## config.mk

```make
export PLATFORM = asap7
export DESIGN_NAME = dmem_arbiter
export DESIGN_NICKNAME = d
export VERILOG_FILES = /design/src/rtl/dmem_arb_pkg.sv /design/src/rtl/dmem_arbiter_rr_pick.sv /design/src/rtl/dmem_arbiter.sv
export SDC_FILE = /design/constraint.sdc
export NUM_CORES = 1
export LEC_CHECK = 0
export BUFFER_PORTS_ARGS = -buffer_cell BUFx2_ASAP7_75t_R
export CAP_MARGIN = 20
export CORE_MARGIN = 2
export CORE_UTILIZATION = 49
export CORNER = WC
export DETAILED_ROUTE_END_ITERATION = 12
export PLACE_DENSITY = 0.87
export REMOVE_ABC_BUFFERS = 1
export SETUP_SLACK_MARGIN = 20.0
export SLEW_MARGIN = 25
export SYNTH_ARGS = -nofsm -noshare
export SYNTH_HDL_FRONTEND = slang
export SYNTH_SLANG_ARGS = --single-unit
```

## constraint.sdc

```tcl
# times in ps, capacitances in fF
create_clock -name clk -period 380 [get_ports clk]
set_input_delay 57 -clock clk [delete_from_list [all_inputs] [get_ports clk]]
set_output_delay 57 -clock clk [all_outputs]
set_load 2 [all_outputs]
```

## src/rtl/dmem_arb_pkg.sv

```systemverilog
// Shared types and constants for the data-memory arbiter.
package dmem_arb_pkg;

    localparam int unsigned ADDR_W_DEF = 8;
    localparam int unsigned DATA_W_DEF = 8;
    localparam int unsigned NREQ_MAX   = 8;

    typedef enum logic [1:0] {
        IDLE     = 2'd0,
        ACCESS   = 2'd1,
        COMPLETE = 2'd2
    } state_t;

    // Index width for n requesters; never below one bit.
    function automatic int unsigned idx_w(input int unsigned n);
        return (n > 1) ? $clog2(n) : 1;
    endfunction

endpackage

```

## src/rtl/dmem_arbiter_rr_pick.sv

```systemverilog
// Combinational round-robin winner select: first valid requester after last_gnt, wrapping.
module rr_pick
    import dmem_arb_pkg::*;
#(
    parameter int unsigned NREQ  = 2,
    parameter int unsigned IDX_W = idx_w(NREQ)
) (
    input  logic [NREQ-1:0]  req_valid,
    input  logic [IDX_W-1:0] last_gnt,
    output logic [NREQ-1:0]  gnt,
    output logic [IDX_W-1:0] gnt_idx,
    output logic             any
);

    logic [IDX_W:0] cand;

    // Walk offsets from farthest to nearest so the nearest valid candidate is assigned last.
    always_comb begin
        gnt_idx = '0;
        cand    = '0;
        for (int k = int'(NREQ); k >= 1; k--) begin
            cand = (IDX_W+1)'(last_gnt) + (IDX_W+1)'(k);
            if (cand >= (IDX_W+1)'(NREQ)) begin
                cand = cand - (IDX_W+1)'(NREQ);
            end
            if (req_valid[cand[IDX_W-1:0]]) begin
                gnt_idx = cand[IDX_W-1:0];
            end
        end
    end

    assign any = |req_valid;
    assign gnt = any ? (NREQ'(1) << gnt_idx) : '0;

endmodule

```

## src/rtl/dmem_arbiter.sv

```systemverilog
// Serialising arbiter for the single-port data memory; one transaction in flight.
// Build option DMEM_ARB_FIXED_PRIO_EN selects fixed lowest-index-wins priority instead of round-robin.
module dmem_arbiter
    import dmem_arb_pkg::*;
#(
    parameter int unsigned NREQ   = 2,
    parameter int unsigned ADDR_W = ADDR_W_DEF,
    parameter int unsigned DATA_W = DATA_W_DEF
) (
    input  logic                 clk,
    input  logic                 reset,
    input  logic [NREQ-1:0]      req_valid,
    input  logic [NREQ-1:0]      req_we,
    input  logic [NREQ*ADDR_W-1:0] req_addr,
    input  logic [NREQ*DATA_W-1:0] req_wdata,
    output logic [NREQ-1:0]      req_ready,
    output logic [NREQ-1:0]      rsp_valid,
    output logic [DATA_W-1:0]    rsp_rdata,
    output logic                 mem_read,
    output logic                 mem_write,
    output logic [ADDR_W-1:0]    mem_addr,
    output logic [DATA_W-1:0]    mem_wdata,
    input  logic [DATA_W-1:0]    mem_rdata,
    output logic                 busy
);

    localparam int unsigned IDX_W = idx_w(NREQ);

    state_t            state;
    logic              we_q;
    logic [IDX_W-1:0]  win_q;
    logic [IDX_W-1:0]  last_gnt;
    logic [IDX_W-1:0]  pick_idx;
    logic [NREQ-1:0]   pick_gnt;
    logic              pick_any;
    logic              transfer;
    logic              sel_we;
    logic [ADDR_W-1:0] sel_addr;
    logic [DATA_W-1:0] sel_wdata;

    rr_pick #(
        .NREQ  (NREQ),
        .IDX_W (IDX_W)
    ) u_pick (
        .req_valid (req_valid),
        .last_gnt  (last_gnt),
        .gnt       (pick_gnt),
        .gnt_idx   (pick_idx),
        .any       (pick_any)
    );

    assign sel_we    = req_we[pick_idx];
    assign sel_addr  = req_addr[pick_idx*ADDR_W +: ADDR_W];
    assign sel_wdata = req_wdata[pick_idx*DATA_W +: DATA_W];

    // Accept is only offered while idle; reset masks it so all outputs drop at once.
    assign transfer  = (state == IDLE) && pick_any;
    assign req_ready = (transfer && !reset) ? pick_gnt : '0;
    assign busy      = (state != IDLE);

`ifdef DMEM_ARB_FIXED_PRIO_EN
    // Rotation anchored after the top index makes requester 0 always first.
    assign last_gnt = IDX_W'(NREQ - 1);
`else
    always_ff @(posedge clk or posedge reset) begin
        if (reset) begin
            last_gnt <= IDX_W'(NREQ - 1);
        end else if (transfer) begin
            last_gnt <= pick_idx;
        end
    end
`endif

    // Transaction FSM; address/data stay latched through COMPLETE for the late write commit.
    always_ff @(posedge clk or posedge reset) begin
        if (reset) begin
            state     <= IDLE;
            we_q      <= 1'b0;
            win_q     <= '0;
            mem_read  <= 1'b0;
            mem_write <= 1'b0;
            mem_addr  <= '0;
            mem_wdata <= '0;
            rsp_valid <= '0;
            rsp_rdata <= '0;
        end else begin
            rsp_valid <= '0;
            case (state)
                IDLE: begin
                    if (transfer) begin
                        we_q      <= sel_we;
                        win_q     <= pick_idx;
                        mem_addr  <= sel_addr;
                        mem_wdata <= sel_wdata;
                        mem_read  <= ~sel_we;
                        mem_write <= sel_we;
                        state     <= ACCESS;
                    end
                end
                ACCESS: begin
                    mem_read  <= 1'b0;
                    mem_write <= 1'b0;
                    state     <= COMPLETE;
                end
                COMPLETE: begin
                    if (!we_q) begin
                        rsp_rdata <= mem_rdata;
                        rsp_valid <= NREQ'(1) << win_q;
                    end
                    state <= IDLE;
                end
                default: begin
                    mem_read  <= 1'b0;
                    mem_write <= 1'b0;
                    state     <= IDLE;
                end
            endcase
        end
    end

endmodule
```

==> flow_metrics.tcl, run 1 <==
set metrics [dict create \
    grt_use_total_pct 6.03 \
    slew_violations 0 \
    hold_start "mem_rdata[7]" \
    clk_latency_ps 74 \
    drive_above_1_share_pct 51.6 \
    synth.distinct_cells 19 \
    hold_path.class "in -> reg" \
    io_pins 77 \
    first_iter_violations 65 \
    fmax_ghz 2.61 \
    min_to "rsp_rdata[7]" \
    dp.cells 323 \
    nNetsFinal 333 \
    r2r_end "mem_wdata[7]" \
    overflow 0 \
    fill_cells 263 \
    die_height_um 11.0 \
    violations "setup timing" \
    rows 25 \
    utilization_pct 71.1 \
    total_power_w 0.000439 \
    hold_viol 0 \
    clockBufferDepth 2 \
    htreeDepth 2 \
    p_leak_nw 306 \
    insertedDiodeCount 0 \
    die-area_um2 121 \
    tightest_slew_ps 106 \
    final.setup.worst_slack_ps -3.61 \
    areaGrowthSynthToFinish_pct 38.5 \
    cts_sinks 33 \
    dp_hpwl_um 487 \
    syn_area_um2 24.1 \
    drv_cap 0 \
    portBuffers 76 \
    final-setup-viol-count 1 \
    start_util_pct 51.3 \
    worstHoldPathCells 2 \
    vias 1906 \
    p_per_area_nw_per_um2 13100 \
    placed_cell_area_um2 32.2 \
    ant_nets 0 \
    finalCriticalPeriod_ps 384 \
    cp-end-kind "output pin" \
    root_buffer "BUFx2" \
    design_area_um2 33.4 \
    criticalPathCategory "reg -> out" \
    run_status "complete, but fails checks" \
    final_cells 337 \
    gp_congestion 0.531 \
    yosys_warnings 1 \
    rsz0062_at_grt "yes" \
    core_um2 47.0 \
    grt_pass1_vias 1860 \
    die_w_um 11.0 \
    synthCells 166 \
    reg2reg_from "state[0]" \
    cts_tree "done" \
    period_share_pct 101 \
    cp_max_fo 4 \
    drcViolationCount 0 \
    r2r_slack_ps 24 \
    maxSlewHeadroom_pct 66.9 \
    ir_drop_mv 3.40 \
    wl_um 599 \
    wl_per_cell_um 1.78 \
    fin_skew_ps 7.12 \
    cp-start-kind "register" \
    yosys_register_bits 33 \
    synth.avg_cell_area_um2 0.145 \
    arrival_ps 327 \
    vias_per_cell 5.66 \
    clkTransAtPathRegs_ps 46 \
    grt_max_degree 19 \
    ys_seq_area_share_pct 51.8 \
    cts_made_buffers 5 \
    worst-r2r-cell-count 6 \
    worstPathRequired_ps 323 \
    grt_pass1_wl_um 943 \
    drt_pass1_iterations 4 \
]
[layout make-up]
| cell class | instances | area [um2] | area share (%) |
|---|---|---|---|
| Sequential cell | 33 | 12.5 | 37.4 |
| Multi-Input combinational cell | 85 | 8.78 | 26.3 |
| Timing Repair Buffer | 91 | 6.91 | 20.7 |
| Inverter | 38 | 1.72 | 5.15 |
| Tap cell | 50 | 1.46 | 4.36 |
| Tie cell | 33 | 1.44 | 4.32 |
| Clock buffer | 7 | 0.612 | 1.83 |
[kinds of logic after synthesis]
logic type      count (synthesis)  synth area share [%]
compound gates                 51                  23.8
buf+inv                        47                  11.7
simple gates                   34                  12.6
flops                          33                  51.8
other cells                     1                 0.181
[flip-flops by register name (all words and copies together) (netlist names)]
signal	cells
rsp_valid	2
rsp_rdata	8
win_q	1
mem_read	1
mem_write	1
mem_addr	8
we_q	1
last_gnt	1
mem_wdata	8
state	2
[what timing repair did]
action	4_1_cts	5_1_grt
hold endpoints to repair	4	0
pin swaps	4	2
gates resized for setup	5	0
hold buffers	1	0
gates cloned	0	0
setup buffers	4	2
setup endpoints to repair	8	17
[cell usage after synthesis (all sizes together)]
cell	count	share of area [%]
AND2	19	7.1
AO21	19	6.9
AO32	1	0.48
BUF	9	4.6
DFFASRHQN	33	52
INV	38	7.1
NAND2	10	3.6
NOR2	2	0.72
OA21	10	4.2
OA211	1	0.48
OA22	16	9.7
OAI21	3	1.4
OAI22	1	0.60
OR3	3	1.1
TIEHI	1	0.18
[layer usage]
| layer | global-route usage [%] | up-vias | wire, um |
|---|---|---|---|
| M7 | 0 | - | 0 |
| M1 | - | 731 | - |
| M6 | 0 | 0 | 0 |
| M2 | 10.7 | 975 | 188 |
| M5 | 2.75 | 0 | 45 |
| M4 | 4.04 | 48 | 79 |
| M3 | 12.2 | 152 | 287 |
[per-stage QoR]
stage,TNS (ps),setup slack [ps],hold WS (ps)
finish,-3.61,-3.61,8.51
global route,-40.7,-20.4,1.92
global placement,0,30.5,83.3
CTS,-9.41,-5.19,7.44
detailed placement,0,21.9,86.0
floorplan,-35.5,-17.7,71.8
[critical path, stage by stage (launching register included)]
cell and delay, ps:
DFFASRHQNx1 98, AND2x4 37, OAI21x1 23, OR3x1 53, INVx2 16, BUFx6f 25
[power breakdown]
part | leakage [nW] | internal [W] | total (W) | switching [W]
clock network | 8.96 | 0.0000194 | 0.0000442 | 0.0000248
logic | 214 | 0.000124 | 0.000237 | 0.000113
registers | 82.8 | 0.000140 | 0.000158 | 0.0000181
[layout by cell type (no fill, tap or decap)]
cell type,n
AND2x2,18
AND2x4,1
AO21x1,19
AO32x1,1
BUFx2,90
BUFx3,3
BUFx4f,1
BUFx5,1
BUFx6f,2
BUFx8,1
DFFASRHQNx1,33
INVx1,34
INVx2,4
NAND2x1,10
NOR2x1,2
OA211x2,1
OA21x2,10
OA22x2,16
OAI21x1,3
OAI22x1,1
OR3x1,3
TIEHIx1,33
[how the worst max path moves through the flow]
| stage | slack, ps | endpoint | start |
|---|---|---|---|
| 6_report | -4 | req_ready[0] | state[1] |
| 5_1_grt | -20 | req_ready[1] | state[1] |
| 4_1_cts | -5 | req_ready[0] | state[0] |
| 3_5_place_dp | 22 | mem_wdata[5] | state[0] |
| 3_3_place_gp | 30 | mem_addr[2] | state[0] |
| 2_1_floorplan | -18 | last_gnt | state[1] |
(Power assumes the default switching activity.)
==> inputs of run 2 (changes only) <==
Settings changed: ABC_AREA set to 1, CORE_UTILIZATION 49 to 50.
==> run 2 against run 1 <==
Effect of this change: the flow still finishes with violations (setup timing); clock skew increased by 0.28 ps; power increased by 6.7%; flip-flop and latch count unchanged; worst hold slack got worse by 3.4 ps; critical path depth unchanged; maximum frequency decreased by 0.44%; non-clock buffer count increased by 5; first-iteration DRC count decreased by 42%; core utilization increased by 2.4 points; worst setup slack got worse by 1.7 ps; global-route usage decreased by 0.32 points; final area increased by 11%; critical endpoint is now req_ready[1]; largest cell class unchanged.
==> flow_metrics.tcl, run 2 <==
set metrics [dict create \
    overflow 0 \
    slew_violations 0 \
    final_common_cell "BUFx2" \
    reg.largest.list "mem_addr (8), mem_wdata (8), rsp_rdata (8)" \
    slowest_delay_ps 115 \
    insertedDiodeCount 0 \
    die-area_um2 126 \
    die_w_um 11.2 \
    rsz0062_at_grt "yes" \
    hold_path.class "in -> reg" \
    synth_common_cells "45 x OAI21x1, 37 x INVx1, 33 x DFFASRHQNx1" \
    final_cell_mix "92 x BUFx2, 45 x OAI21x1, 36 x INVx1" \
    drcViolationCount 0 \
    fill_cells 271 \
    cts_tree "done" \
    wl_um 590 \
    utilization_pct 73.5 \
    hold_start "mem_rdata[5]" \
    fin_skew_ps 7.39 \
    yosysMostFrequentCell "OAI21x1" \
    drt_pass1_iterations 3 \
    worstPathRequired_ps 323 \
    grt_pass1_wl_um 922 \
    reg2reg_from "state[1]" \
    min_to "rsp_rdata[5]" \
    design_area_um2 37.1 \
    vias_per_cell 5.25 \
    core_um2 50.4 \
    tightest_slew_ps 139 \
    syn_area_um2 26.2 \
    nNetsFinal 362 \
    run_status "complete, but fails checks" \
    cp-end-kind "output pin" \
    root_buffer "BUFx2" \
    setup_tns_ps -5.30 \
    synth_ff_type "DFFASRHQNx1" \
    whs_ps 5.09 \
    p_leak_nw 347 \
    start_util_pct 51.9 \
    hold_viol 0 \
    grt_use_total_pct 5.71 \
    clockBufferDepth 2 \
    vias 1938 \
    synth_top_area_share_pct 47.8 \
    gp_congestion 0.530 \
    worstHoldPathCells 3 \
    synth.avg_cell_area_um2 0.139 \
    r2r_end "mem_wdata[4]" \
    rows 26 \
    crit_chain "NAND2x2 > NOR2x2 > NAND2x2 > NOR2x1 > BUFx3" \
    dp_hpwl_um 486 \
    cp-start-kind "register" \
    arrival_ps 328 \
    finalCriticalPeriod_ps 385 \
    criticalPathCategory "reg -> out" \
    period_share_pct 101 \
    synth_top_area_cell "DFFASRHQNx1" \
    yosys_warnings 1 \
    ir_drop_mv 3.01 \
    ys_seq_area_share_pct 47.8 \
    worst-r2r-cell-count 8 \
    maxSlewHeadroom_pct 56.4 \
    portBuffers 76 \
    p_per_area_nw_per_um2 12600 \
    final.setup.worst_slack_ps -5.30 \
    die_height_um 11.2 \
    r2r_slack_ps 12 \
    grt_pass1_vias 1906 \
    cp_max_fo 4 \
    drv_cap 0 \
    total_power_w 0.000469 \
    grt_max_degree 21 \
    violations "setup timing" \
    crit_slowest_cell "DFFASRHQNx1" \
    areaGrowthSynthToFinish_pct 41.6 \
    htreeDepth 2 \
    yosys_register_bits 33 \
    final-setup-viol-count 1 \
    drive_above_1_share_pct 36.3 \
    io_pins 77 \
    clkTransAtPathRegs_ps 48 \
    cts_sinks 33 \
    synthCells 188 \
    cpMostUsedCell "NAND2x2" \
    first_iter_violations 38 \
    clk_latency_ps 76 \
    placed_cell_area_um2 34.4 \
    synth.distinct_cells 17 \
    cts_made_buffers 5 \
    synth.area.top_cells "DFFASRHQNx1 48%, OAI21x1 20%, NAND2x1 9.4%" \
    fmax_ghz 2.60 \
    ant_nets 0 \
    wl_per_cell_um 1.60 \
    async_flop_share_pct 100 \
]
run 2: changes by cell type after synthesis, moves of 4 or more:
cell     previous run  this run
OA22x2             16         0
BUFx6f              6         2
AND2x2             18         2
AO21x1             19         0
NOR2x1              2        22
OAI21x1             3        45
AOI21x1             0         4
OA21x2             10         1
NAND2x1            10        28
run 2: through the flow:
stage	setup WS [ps]	cells
after CTS	-8.72	363
final	-5.30	369
after global routing	-23.5	369
after floorplan	-152	212
after global placement	22.2	347
after detailed placement	13.2	347
run 2: where the power goes:
group / internal [W] / switching, W / leakage (nW)
registers: 0.000136 / 0.0000183 / 76.5
clock network: 0.0000329 / 0.0000264 / 15.6
logic: 0.000108 / 0.000147 / 255
total: 0.000276 / 0.000192 / 347
run 2: cells by family (layout without fill, tap and decap cells):
group / count (synthesis) / after routing / synth area share [%]
AND/OR/NAND/NOR: 57 / 57 / 19.7
AO/OA/AOI/OAI: 50 / 50 / 22.2
buffers and inverters: 47 / 144 / 10.1
flip-flops: 33 / 33 / 47.8
other: 1 / 33 / 0.167
run 2: final cells by class:
class	count	area, um2	area share [%]
clock buffer	8	0.919	2.48
inverter	39	1.91	5.15
multi-input combinational	107	11.0	29.8
sequential	33	12.5	33.8
tap	52	1.52	4.09
tie	33	1.44	3.89
timing repair buffer	96	7.54	20.3
timing repair inverter	1	0.190	0.511
run 2: worst max-delay path, delay by kind of cell (launching register included):
kind	cells	cell delay, ps
buffers and inverters	1	31
DFF	1	115
and+or+nand+nor	4	105
run 2: how the worst max path moves through the flow:
stage | start | end | slack, ps | depth (start not counted)
2_1_floorplan | last_gnt | req_ready[1] | -152 | 4
3_3_place_gp | state[0] | mem_wdata[4] | 22 | 6
3_5_place_dp | state[0] | mem_addr[1] | 13 | 6
4_1_cts | state[1] | req_ready[1] | -9 | 5
5_1_grt | state[1] | req_ready[1] | -24 | 5
6_report | state[0] | req_ready[1] | -5 | 5
run 2: layer usage:
layer	up-vias	track usage (%)	wire length, um
M1	790	-	-
M2	989	10.2	200
M3	125	10.8	263
M4	34	4.75	87
M5	0	2.54	40
M6	0	0	0
M7	-	0	0
run 2: repair_timing:
action	in CTS	in global routing
endpoints found under the setup margin	18	26
setup buffers	7	5
cloned	0	1
endpoints found under the hold margin	13	1
pin swaps	4	1
gates resized for setup	10	7
hold buffers	1	1
